$ cat src/rtl/csi2_delay_ctrl.sv
// csi2_delay_ctrl: sequences reprogramming of the CSI-2 RX per-lane input delay taps.
// On an activate strobe it snapshots the lane taps, gates the PHY off, loads each
// delay line in turn, waits for settling, then restores the PHY enable.
// Optional feature macro: CSI2_DELAY_CLEAR_STAT_EN (clear_stat_o pulses with done_o).
module csi2_delay_ctrl #(
    parameter int unsigned LANES         = 2,
    parameter int unsigned DELAY_W       = 5,
    parameter int unsigned DRAIN_CYCLES  = 8,
    parameter int unsigned SETTLE_CYCLES = 16
) (
    input  logic                       clk_i,
    input  logic                       rst_n_i,
    input  logic                       phy_enable_i,
    input  logic [LANES*DELAY_W-1:0]   lane_delay_i,
    input  logic                       delay_act_i,
    input  logic                       idelay_rdy_i,
    output logic [LANES*DELAY_W-1:0]   idelay_value_o,
    output logic [LANES-1:0]           idelay_load_o,
    output logic                       phy_en_o,
    output logic                       busy_o,
    output logic                       done_o,
    output logic                       clear_stat_o
);

    localparam int unsigned CntMax = (DRAIN_CYCLES > SETTLE_CYCLES) ? DRAIN_CYCLES
                                                                    : SETTLE_CYCLES;
    localparam int unsigned CntW   = $clog2(CntMax + 1);
    localparam int unsigned LaneW  = (LANES > 1) ? $clog2(LANES) : 1;

    typedef enum logic [2:0] {
        StIdle,
        StDrain,
        StSetup,
        StLoad,
        StSettle,
        StDone
    } state_e;

    state_e                      state_q, state_d;
    logic [CntW-1:0]             cnt_q, cnt_d;
    logic [LaneW-1:0]            lane_q, lane_d;
    logic [LANES*DELAY_W-1:0]    snap_q, snap_d;
    logic [LANES*DELAY_W-1:0]    value_q, value_d;
    logic                        pend_q, pend_d;
    logic                        phy_en_q;

    // State, snapshot, tap values and the 1-cycle-lagged PHY enable used while idle.
    always_ff @(posedge clk_i or negedge rst_n_i) begin
        if (!rst_n_i) begin
            state_q  <= StIdle;
            cnt_q    <= '0;
            lane_q   <= '0;
            snap_q   <= '0;
            value_q  <= '0;
            pend_q   <= 1'b0;
            phy_en_q <= 1'b0;
        end else begin
            state_q  <= state_d;
            cnt_q    <= cnt_d;
            lane_q   <= lane_d;
            snap_q   <= snap_d;
            value_q  <= value_d;
            pend_q   <= pend_d;
            phy_en_q <= phy_enable_i;
        end
    end

    // Next-state and output decode for the reprogramming sequence.
    always_comb begin
        state_d       = state_q;
        cnt_d         = cnt_q;
        lane_d        = lane_q;
        snap_d        = snap_q;
        value_d       = value_q;
        pend_d        = pend_q;
        idelay_load_o = '0;
        phy_en_o      = 1'b0;
        busy_o        = 1'b0;
        done_o        = 1'b0;

        // Any strobe outside IDLE (including DONE) collapses into one pending request.
        if (delay_act_i && (state_q != StIdle)) begin
            pend_d = 1'b1;
        end

        unique case (state_q)
            StIdle: begin
                phy_en_o = phy_en_q;
                if ((delay_act_i || pend_q) && idelay_rdy_i) begin
                    state_d = StDrain;
                    snap_d  = lane_delay_i;
                    pend_d  = 1'b0;
                    cnt_d   = CntW'(DRAIN_CYCLES - 1);
                end else if (delay_act_i) begin
                    pend_d = 1'b1;
                end
            end
            StDrain: begin
                busy_o = 1'b1;
                if (cnt_q == '0) begin
                    state_d = StSetup;
                    lane_d  = '0;
                end else begin
                    cnt_d = cnt_q - 1'b1;
                end
            end
            StSetup: begin
                busy_o = 1'b1;
                value_d[lane_q*DELAY_W +: DELAY_W] = snap_q[lane_q*DELAY_W +: DELAY_W];
                state_d = StLoad;
            end
            StLoad: begin
                busy_o                = 1'b1;
                idelay_load_o[lane_q] = 1'b1;
                if (lane_q == LaneW'(LANES - 1)) begin
                    state_d = StSettle;
                    cnt_d   = CntW'(SETTLE_CYCLES - 1);
                end else begin
                    lane_d  = lane_q + 1'b1;
                    state_d = StSetup;
                end
            end
            StSettle: begin
                busy_o = 1'b1;
                if (cnt_q == '0) begin
                    state_d = StDone;
                end else begin
                    cnt_d = cnt_q - 1'b1;
                end
            end
            StDone: begin
                done_o   = 1'b1;
                phy_en_o = phy_enable_i;
                state_d  = StIdle;
            end
            default: begin
                state_d = StIdle;
            end
        endcase
    end

    assign idelay_value_o = value_q;

`ifdef CSI2_DELAY_CLEAR_STAT_EN
    // Restart error/line/pixel statistics under the new taps.
    assign clear_stat_o = done_o;
`else
    assign clear_stat_o = 1'b0;
`endif

endmodule

$ cat config.mk
export PLATFORM = asap7
export DESIGN_NAME = csi2_delay_ctrl
export DESIGN_NICKNAME = d
export VERILOG_FILES = /design/src/rtl/csi2_delay_ctrl.sv
export SDC_FILE = /design/constraint.sdc
export NUM_CORES = 1
export LEC_CHECK = 0
export ABC_AREA = 0
export BUFFER_PORTS_ARGS = -buffer_cell BUFx2_ASAP7_75t_R
export CAP_MARGIN = 10
export CORE_MARGIN = 2
export CORE_UTILIZATION = 30
export CORNER = BC
export DETAILED_ROUTE_END_ITERATION = 8
export PLACE_DENSITY = 0.52
export SKIP_CTS_REPAIR_TIMING = 1
export SLEW_MARGIN = 15
export SYNTH_ARGS = -nofsm -noshare
export SYNTH_HDL_FRONTEND = slang
export SYNTH_SLANG_ARGS = --single-unit
$ cat constraint.sdc
# times in ps, capacitances in fF
create_clock -name clk_i -period 310 [get_ports clk_i]
set_clock_uncertainty 10 [all_clocks]
set_input_delay 62 -clock clk_i [delete_from_list [all_inputs] [get_ports clk_i]]
set_output_delay 62 -clock clk_i [all_outputs]
set_load 3 [all_outputs]
; After elaboration in Yosys (flattened, before gate mapping)
; Index checks and enable logic that the tools add are counted.
[op_classes]
n_addsub = 3
mul = 1
order_cmp = 2
eq_ne = 10
shifts = 3
muxes = 23
n_reduce_logical = 15
[op_table]
columns = op, count
row1 = 4-bit negator with 34-bit output, 1
row2 = "5-bit by 34-bit variable shift with 10-bit output, first input constant", 1
row3 = 5-bit by 34-bit variable part select with 10-bit output, 1
row4 = 5-bit 2-to-1 mux, 3
row5 = 3-bit one-hot mux with 5 select lines, 1
row6 = 5-bit one-hot mux with 3 select lines, 1
row7 = 3-bit 2-to-1 mux, 4
row8 = 10-bit bitwise mux, 1
row9 = "2-bit inequality test, second input constant", 5
row10 = 10-bit by 5-bit variable part select with 5-bit output, 1
row11 = 1-bit 2-to-1 mux, 9
row12 = "3-bit by 2-bit == test with 1-bit output, second input constant", 2
row13 = "3-bit == test, second input constant", 2
row14 = 3-bit nonzero test, 2
row15 = 5-bit logical NOT, 1
row16 = "5-bit by 1-bit subtractor with 5-bit output, second input constant", 1
row17 = "1-bit by 3-bit multiplier with 4-bit output, second input constant", 1
row18 = 1-bit one-hot mux with 2 select lines, 2
row19 = 2-bit AND reduction, 2
row20 = 4-bit AND reduction, 1
row21 = 4-bit OR reduction, 1
row22 = "3-bit by 1-bit == test with 1-bit output, second input constant", 1
row23 = 1-bit logical AND, 3
row24 = 3-bit logical NOT, 1
row25 = 9 further kinds, 9
[word_totals]
register_bits = 31
input_bits = 15
output_inout_bits = 16
elab_cells = 64

; Logic depth before layout (Yosys ltp)
; Gate-level depths: netlist of the first run.
[logic_depth]
depth_word = 6
depth_mapped = 6
ltp_nobuf = 5

; Worst setup path before layout of the first run
; No wires, ideal clock.
[synth_path]
path_kind = register -> output
startpoint = reg state_q[0]
endpoint = out phy_en_o
arrival_ps = 135.5
required_ps = 238.0
path_slack_ps = 102.5
path_stages_with_launch = 5
n_path_buf = 1
cell_sequence = DFFASRHQNx1 BUFx2 INVx1 AND2x2 AO32x1
[synth_via]
elab_chain_cells = 2
elab_cells_between_ends = 3
classes_between = eq/ne (1) / mux (1) / reduce/logical (1)
[synth_lines]
columns = element, line_no
row1 = start: declaration, 39  ; state_e state_q, state_d;
row2 = start signal: assignment, 50  ; state_q <= StIdle;
row3 = start signal: assignment, 58  ; state_q <= state_d;
row4 = 3-bit == test or 3-bit logical NOT (tied branches), 86  ; unique case (state_q)
row5 = 1-bit one-hot mux with 2 select lines (*), 86
row6 = end: declaration, 19  ; output logic phy_en_o,
; Every way passes the cells marked *; elsewhere a longest branch is shown, timed or not.

; Worst setup path in the final report of the first run
; Same ends and word-level chain as after synthesis.

==> results.py, run 1 <==
metrics = {
    "critical_path": {
        "cp_cell_sequence": "INVx1, AND2x2, AO32x1, BUFx2",
        "startpoint_type": "register",
        "cp_slowest_cell": "DFFASRHQNx1",
        "critPathRequiredTime_ps": 238,
        "crit_buf_inv": 2,
        "endpoint_kind": "output pin",
        "crit_family": "flip-flops",
        "critPathMaxStageDelay_ps": 78,
        "critPathArrivalTime_ps": 200,
        "path_class": "register to output pin",
        "cp_max_fo": 13,
    },
    "route": {
        "wl_um": 431,
        "wl_m4_um": 37,
        "drt-initial-drc-count": 57,
        "drt-wirelength-per-cell_um": 1.57,
        "ant_nets": 0,
        "drc_errors": 0,
        "wl_m3_um": 194,
        "avgViaCountPerCell": 5.44,
        "via_count": 1495,
        "drt_pass1_iterations": 2,
        "drt-m2-wl_um": 181,
    },
    "sta": {
        "timing.fmax_mhz": 3680,
        "slew_violations": 0,
        "tns_ps": 0,
        "finalCritPeriodShare": 0.876,
        "slew_headroom": 0.674,
        "setup_viol": 0,
        "period_needed_ps": 272,
        "hold_violations": 0,
        "tightest_slew_ps": 104,
        "rsz0062_at_grt": "no",
    },
    "pwr": {
        "p_per_area_nw_per_um2": 28700,
        "vdd_ir_drop_max_v": 0.00403,
        "p_leak_nw": 13.5,
    },
    "floorplan": {
        "dieArea_um2": 164,
        "placementRows": 31,
        "initial_core_util": 0.318,
        "die_h_um": 12.8,
        "core-area_um2": 72.8,
        "fp.dieW_um": 12.8,
        "io_pins": 31,
    },
    "global_routing": {
        "grt_pass1_wl_um": 689,
        "grtUsageTotal": 0.0330,
        "grt_max_degree": 32,
        "grt_pass1_vias": 1356,
        "grt_overflow_total": 0,
    },
    "flow_run": {
        "cap_viol_max_count": 0,
    },
    "finish": {
        "antenna-diode-count": 0,
        "area_growth_pct": 23.1,
        "fin_nets": 227,
        "final_common_cell": "BUFx2",
        "fin_util": 0.392,
        "drive_gt1_frac": 0.347,
        "final_cell_mix": "BUFx2 (34), DFFASRHQNx1 (31), TIEHIx1 (31), NAND2x1 (25), OA21x2 (25)",
    },
    "placement": {
        "gp_congestion": 0.517,
        "dp_hpwl_um": 324,
        "port_buffers": 29,
    },
    "clock_tree": {
        "htreeDepth": 2,
        "clock_sinks": 31,
        "insertion_delay_ps": 38,
        "root_buffer": "BUFx2",
        "clk_pin_slew_ps": 23,
        "cts_made_buffers": 5,
        "cts_tree": "built",
        "clk_path_buf_depth": 2,
    },
    "yosys": {
        "synth_seq_area_share": 0.507,
        "synth_cells": 153,
        "ys_ff_latch": 31,
        "synth_area_um2": 23.2,
        "avgSynthCellArea_um2": 0.151,
        "yosys_warnings": 1,
        "async_flop_share": 1.00,
        "ys_types": 30,
        "ys_dominant_reg_cell": "DFFASRHQNx1",
    },
    "outcome": {
        "status": "complete, no violations",
    },
    "worst_hold_path": {
        "hold_path_class": "input port to register",
    },
}
[final timing paths]
check	from	end	slack (ps)	depth (start not counted)
max	state_q[0]	phy_en_o	38	4
min	phy_enable_i	phy_en_q	12	1
max reg2reg	state_q[0]	snap_q[7]	74	5
min reg2reg	cnt_q[4]	cnt_q[4]	29	1
max in group asynchronous	rst_n_i	cnt_q[0]	239	1
min in group asynchronous	rst_n_i	idelay_value_o[9]	26	1
[cell usage after synthesis, types with 2 or more instances]
cell type    number  share of area
AND4x1            5          0.022
AOI21x1           3          0.015
XNOR2x2           2          0.014
BUFx6f            3          0.019
DFFASRHQNx1      31           0.51
AO32x1            5          0.025
NAND2x1          25          0.094
OR3x1             5          0.019
OA21x2           25           0.11
INVx1            20          0.038
BUFx3             2         0.0076
OAI21x1           2          0.010
AND3x1            5          0.019
BUFx2             4          0.013
[per-stage QoR]
stage / total power [mW] / cell area [um2] / worst slack [ps] / instances / hold slack (ps)
2_1_floorplan: 0.657 / 24.5 / 102 / 183 / 26.1
3_3_place_gp: 0.714 / 27.7 / 81.3 / 267 / 28.2
3_5_place_dp: 0.714 / 27.7 / 79.9 / 267 / 27.9
4_1_cts: 0.826 / 28.5 / 37.0 / 275 / 11.2
5_1_grt: 0.853 / 28.5 / 30.1 / 275 / 8.92
6_report: 0.819 / 28.5 / 38.4 / 275 / 12.0
[cell families (layout without fill, tap and decap cells)]
| logic type | after synthesis | after routing | synth area share |
|---|---|---|---|
| and+or+nand+nor | 48 | 48 | 0.203 |
| AOI/OAI and AO/OA | 38 | 38 | 0.182 |
| DFF | 31 | 31 | 0.507 |
| buffers and inverters | 31 | 61 | 0.0831 |
| xor gates and xnor gates | 3 | 3 | 0.0214 |
| other | 2 | 32 | 0.00378 |
[where the power goes]
| part | switching (mW) | total (mW) | leakage, nW | internal (mW) |
|---|---|---|---|---|
| logic | 0.195 | 0.392 | 9.02 | 0.197 |
| clock network | 0.0543 | 0.114 | 0.647 | 0.0595 |
| registers | 0.0655 | 0.313 | 3.78 | 0.248 |
| total | 0.314 | 0.819 | 13.5 | 0.505 |
[sequential cells by signal, summed over array words and instances, names as in the netlist]
signal and cells:
cnt_q 5, idelay_value_o 10, lane_q 1, pend_q 1
phy_en_q 1, snap_q 10, state_q 3
[worst register-to-register path: cells and delay by family, from the launching register on]
kind	cells	stage delay [ps]
buf+inv	1	35
simple gates	2	54
compound gates	2	46
flops	1	78
[area by class of cell]
| cell class | instances | area (um2) |
|---|---|---|
| tie cells | 32 | 1.40 |
| fillers | 372 | 44.3 |
| clock inverters | 1 | 0.0729 |
| multi-input cells | 89 | 9.40 |
| repair buffers | 31 | 2.29 |
| clock buffers | 7 | 0.773 |
| inverters | 22 | 1.02 |
| flip-flops and latches | 31 | 11.8 |
| well taps | 62 | 1.81 |
[layer usage]
layer  global-route usage  part of all wire  up-vias
M7                      0                 0        -
M6                      0                 0        0
M5                 0.0104             0.039        0
M4                 0.0169             0.086       21
M3                 0.0595              0.45       65
M2                 0.0752              0.42      819
M1                      -                 -      590
(Power assumes the default switching activity.)
==> run 2: changes to the inputs <==
- GPL_TIMING_DRIVEN: not set -> 0
==> run 2 against run 1 <==
Sequential share of layout area shrank 0.93 points; highest routed layer unchanged; largest cell class unchanged; flip-flop and latch count unchanged; via count rose by 2.9%; hold slack improved by 0.51 ps.
==> results.py, run 2 (synthesis results as in run 1) <==
metrics = {
    "outcome": {
        "status": "complete, no violations",
    },
    "pwr": {
        "seqPwrFrac": 0.354,
        "power.switching_uw": 319,
        "vdd_ir_drop_max_v": 0.00426,
        "p_leak_nw": 14.3,
        "clkPwrFrac": 0.131,
        "p_per_area_nw_per_um2": 28700,
        "swShare": 0.381,
        "p_int_uw": 518,
        "pwr-share-comb": 0.514,
    },
    "floorplan": {
        "placementRows": 31,
        "fp.dieW_um": 12.8,
        "dieArea_um2": 164,
        "die_h_um": 12.8,
        "initial_core_util": 0.318,
        "io_pins": 31,
        "core-area_um2": 72.8,
    },
    "clock_tree": {
        "clk_pin_slew_ps": 21,
        "root_buffer": "BUFx2",
        "cts_tree": "built",
        "clk_path_buf_depth": 2,
        "cts_made_buffers": 5,
        "clock_sinks": 31,
        "insertion_delay_ps": 37,
        "htreeDepth": 2,
    },
    "placement": {
        "port_buffers": 29,
        "gp_congestion": 0.509,
        "dp_hpwl_um": 333,
        "dpl.cell_count": 274,
    },
    "route": {
        "drt-m2-wl_um": 195,
        "drt-initial-drc-count": 51,
        "ant_nets": 0,
        "drc_errors": 0,
        "wl_m3_um": 195,
        "drt_pass1_iterations": 2,
        "drt-wirelength-per-cell_um": 1.59,
        "avgViaCountPerCell": 5.48,
        "via_count": 1539,
        "wl_m4_um": 34,
        "wl_um": 448,
    },
    "finish": {
        "multiInputGateArea_um2": 9.40,
        "final.fill_count": 377,
        "fin_nets": 234,
        "drive_gt1_frac": 0.365,
        "final_cell_mix": "BUFx2 (38), DFFASRHQNx1 (31), TIEHIx1 (31), NAND2x1 (25), OA21x2 (25)",
        "area_growth_pct": 25.9,
        "final_common_cell": "BUFx2",
        "regArea_um2": 11.8,
        "antenna-diode-count": 0,
        "fin_cells": 281,
    },
    "global_routing": {
        "grt_max_degree": 32,
        "grt_overflow_total": 0,
        "grtUsageTotal": 0.0355,
        "grt_pass1_vias": 1448,
        "grt_pass1_wl_um": 743,
    },
    "critical_path": {
        "reg2regPathDepth": 6,
        "cp_max_fo": 10,
        "reg2reg_from": "state_q[1]",
        "path_class": "register to output pin",
        "cp_common_cell": "BUFx2",
        "crit_family": "buffers and inverters",
        "critPathMaxStageDelay_ps": 54,
        "crit_start": "state_q[0]",
        "rr_endpoint": "snap_q[6]",
        "crit_buf_inv": 3,
        "cp_slowest_cell": "DFFASRHQNx1",
        "cp_cell_sequence": "BUFx2, INVx1, AND2x2, AO32x1, BUFx2",
        "critPathArrivalTime_ps": 198,
        "reg2reg_slack_ps": 120,
        "startpoint_type": "register",
        "critPathRequiredTime_ps": 238,
        "endpoint_kind": "output pin",
    },
    "sta": {
        "tns_ps": 0,
        "timing.fmax_mhz": 3700,
        "period_needed_ps": 270,
        "tightest_slew_ps": 101,
        "setup_viol": 0,
        "slew_violations": 0,
        "slew_headroom": 0.686,
        "finalCritPeriodShare": 0.872,
        "hold_violations": 0,
        "rsz0062_at_grt": "no",
    },
    "worst_hold_path": {
        "hold_path_class": "input port to register",
        "hold_path_depth": 1,
        "hold_start": "phy_enable_i",
        "holdPathEnd": "phy_en_q",
    },
    "flow_run": {
        "cap_viol_max_count": 0,
    },
}
==> run 2: changes by cell type in the layout (fill, tap and decap cells not counted) <==
| cell | before | now |
|---|---|---|
| BUFx2 | 34 | 38 |
| BUFx6f | 0 | 3 |
| INVx3 | 1 | 0 |
==> run 2: layer usage <==
layer,track usage,share of wire,vias up
M6,0,0,0
M7,0,0,-
M2,0.0808,0.44,849
M4,0.0174,0.076,26
M3,0.0630,0.44,61
M1,-,-,603
M5,0.0134,0.047,0
==> run 2: metrics by stage <==
step | hold WS (ps) | power, mW | utilization | setup slack [ps] | area, um2
2_1_floorplan | 26.1 | 0.657 | - | 102 | 24.5
3_3_place_gp | 27.8 | 0.734 | 0.390 | 83.2 | 28.4
3_5_place_dp | 28.0 | 0.736 | 0.390 | 83.3 | 28.4
4_1_cts | 11.8 | 0.844 | 0.401 | 39.5 | 29.2
5_1_grt | 9.28 | 0.872 | 0.401 | 29.8 | 29.2
6_report | 12.5 | 0.836 | 0.401 | 39.7 | 29.2
==> run 2: area by class of cell <==
type | count | area share
multi-input cells | 89 | 0.322
tie cells | 32 | 0.0480
repair buffers | 29 | 0.0725
flip-flops and latches | 31 | 0.403
well taps | 62 | 0.0620
clock buffers | 7 | 0.0265
plain buffers | 9 | 0.0310
inverters | 22 | 0.0350
==> run 2: worst max-delay path by stage <==
stage	endpoint	slack (ps)	depth (start not counted)
2_1_floorplan	phy_en_o	102	4
3_3_place_gp	phy_en_o	83	5
4_1_cts	phy_en_o	39	5
6_report	phy_en_o	40	5
5_1_grt	phy_en_o	30	5
3_5_place_dp	phy_en_o	83	5
==> run 2: power groups by stage <==
| stage | Clock [mW] | Combinational, mW | Sequential [mW] |
|---|---|---|---|
| after detailed placement | 0 | 0.434 | 0.302 |
| after CTS | 0.111 | 0.435 | 0.297 |
| after floorplan | 0 | 0.360 | 0.297 |
| after global placement | 0 | 0.433 | 0.302 |
| after global routing | 0.117 | 0.453 | 0.301 |
| final | 0.110 | 0.430 | 0.296 |
==> run 3: changes to the inputs <==
- PLACE_DENSITY: 0.52 -> 0.53
- clock period: 310 -> 245 ps (I/O delays scaled with it)
==> run 3 against run 2 <==
Global-route usage shrank 0.16 points; flip-flop and latch count is the same; final area grew 1.1%; routed wire length shrank 2.7%.
==> results.py, run 3 (synthesis results as in run 1) <==
metrics = {
    "clock_tree": {
        "clock_sinks": 31,
        "cts_tree": "built",
        "clk_pin_slew_ps": 22,
        "insertion_delay_ps": 37,
        "cts_made_buffers": 5,
        "htreeDepth": 2,
        "root_buffer": "BUFx2",
        "clk_path_buf_depth": 2,
    },
    "route": {
        "drc_errors": 0,
        "drt_pass1_iterations": 3,
        "drt-wirelength-per-cell_um": 1.54,
        "wl_um": 436,
        "drt-initial-drc-count": 37,
        "ant_nets": 0,
        "via_count": 1535,
        "avgViaCountPerCell": 5.40,
    },
    "placement": {
        "dp_hpwl_um": 327,
        "gp_congestion": 0.504,
        "port_buffers": 29,
        "place_area_um2": 28.4,
    },
    "sta": {
        "slew_violations": 0,
        "hold_violations": 0,
        "slew_headroom": 0.666,
        "timing.fmax_mhz": 4220,
        "hold_slack_ps": 11.6,
        "tightest_slew_ps": 107,
        "setup_viol": 0,
        "period_needed_ps": 237,
        "finalCritPeriodShare": 0.968,
        "rsz0062_at_grt": "no",
    },
    "finish": {
        "final_cell_mix": "BUFx2 (38), DFFASRHQNx1 (31), TIEHIx1 (31), NAND2x1 (25), OA21x2 (25)",
        "drive_gt1_frac": 0.378,
        "fin_nets": 237,
        "fin_area_um2": 29.5,
        "antenna-diode-count": 0,
        "area_growth_pct": 27.4,
        "final_common_cell": "BUFx2",
    },
    "critical_path": {
        "crit_start": "state_q[2]",
        "cp_slowest_cell": "DFFASRHQNx1",
        "reg2regPathDepth": 6,
        "rr_endpoint": "snap_q[1]",
        "startpoint_type": "register",
        "path_class": "register to output pin",
        "critPathArrivalTime_ps": 178,
        "cp_cell_sequence": "BUFx6f, INVx2, OR4x2, INVx4, BUFx2",
        "endpoint_kind": "output pin",
        "reg2reg_slack_ps": 55,
        "critPathRequiredTime_ps": 186,
        "reg2reg_from": "state_q[1]",
        "critPathMaxStageDelay_ps": 45,
        "cp_max_fo": 7,
    },
    "global_routing": {
        "grtUsageTotal": 0.0339,
        "grt_pass1_wl_um": 717,
        "grt_overflow_total": 0,
        "grt_max_degree": 32,
        "grt_pass1_vias": 1448,
    },
    "flow_run": {
        "cap_viol_max_count": 0,
    },
    "worst_hold_path": {
        "hold_path_depth": 2,
        "hold_start": "phy_enable_i",
        "hold_path_class": "input port to register",
        "holdPathEnd": "phy_en_q",
    },
    "outcome": {
        "status": "complete, no violations",
    },
    "floorplan": {
        "placementRows": 31,
        "core-area_um2": 72.8,
        "initial_core_util": 0.318,
        "die_h_um": 12.8,
        "io_pins": 31,
        "dieArea_um2": 164,
        "fp.dieW_um": 12.8,
    },
    "pwr": {
        "p_per_area_nw_per_um2": 36300,
        "vdd_ir_drop_max_v": 0.00559,
        "p_leak_nw": 14.5,
    },
}
-- run 3: area by class of cell --
cell class | count | area [um2]
Clock buffer | 7 | 0.773
Multi-Input combinational cell | 89 | 9.40
Buffer | 9 | 0.977
Tie cell | 32 | 1.40
Tap cell | 62 | 1.81
Sequential cell | 31 | 11.8
Timing Repair Buffer | 32 | 2.36
Inverter | 22 | 1.04
Fill cell | 391 | 43.3
-- run 3: power by group --
| part | switching [mW] | leakage [nW] | internal, mW |
|---|---|---|---|
| registers | 0.0609 | 3.78 | 0.314 |
| clock network | 0.0645 | 0.598 | 0.0732 |
| logic | 0.279 | 10.2 | 0.281 |
-- run 3: layer usage --
layer / global-route usage / vias to the layer above / routed length (um)
M2: 0.0788 / 839 / 193
M3: 0.0586 / 65 / 187
M4: 0.0159 / 21 / 34
M5: 0.0136 / 0 / 21
M6: 0 / 0 / 0
M1: - / 610 / -
M7: 0 / - / 0
-- run 3: how the worst max path moves through the flow --
stage,to,slack (ps),cells after the start
2_1_floorplan,phy_en_o,50,4
3_3_place_gp,phy_en_o,32,5
3_5_place_dp,phy_en_o,32,5
4_1_cts,phy_en_o,-11,5
5_1_grt,idelay_load_o[1],2,5
6_report,idelay_load_o[1],8,5
-- run 3: critical path: cells and delay by family, from the launching register on --
kind	cells	cell delay, ps
and+or+nand+nor	1	42
DFF	1	45
buffers and inverters	4	52
-- run 3: per-stage QoR --
step / util / TNS [ps] / worst slack [ps] / cells / power (mW)
finish: 0.406 / 0 / 7.88 / 284 / 1.07
global route: 0.406 / 0 / 1.63 / 284 / 1.12
CTS: 0.401 / -13.0 / -11.5 / 281 / 1.07
detailed placement: 0.390 / 0 / 31.8 / 274 / 0.930
global placement: 0.390 / 0 / 32.2 / 274 / 0.929
floorplan: - / 0 / 50.5 / 183 / 0.832
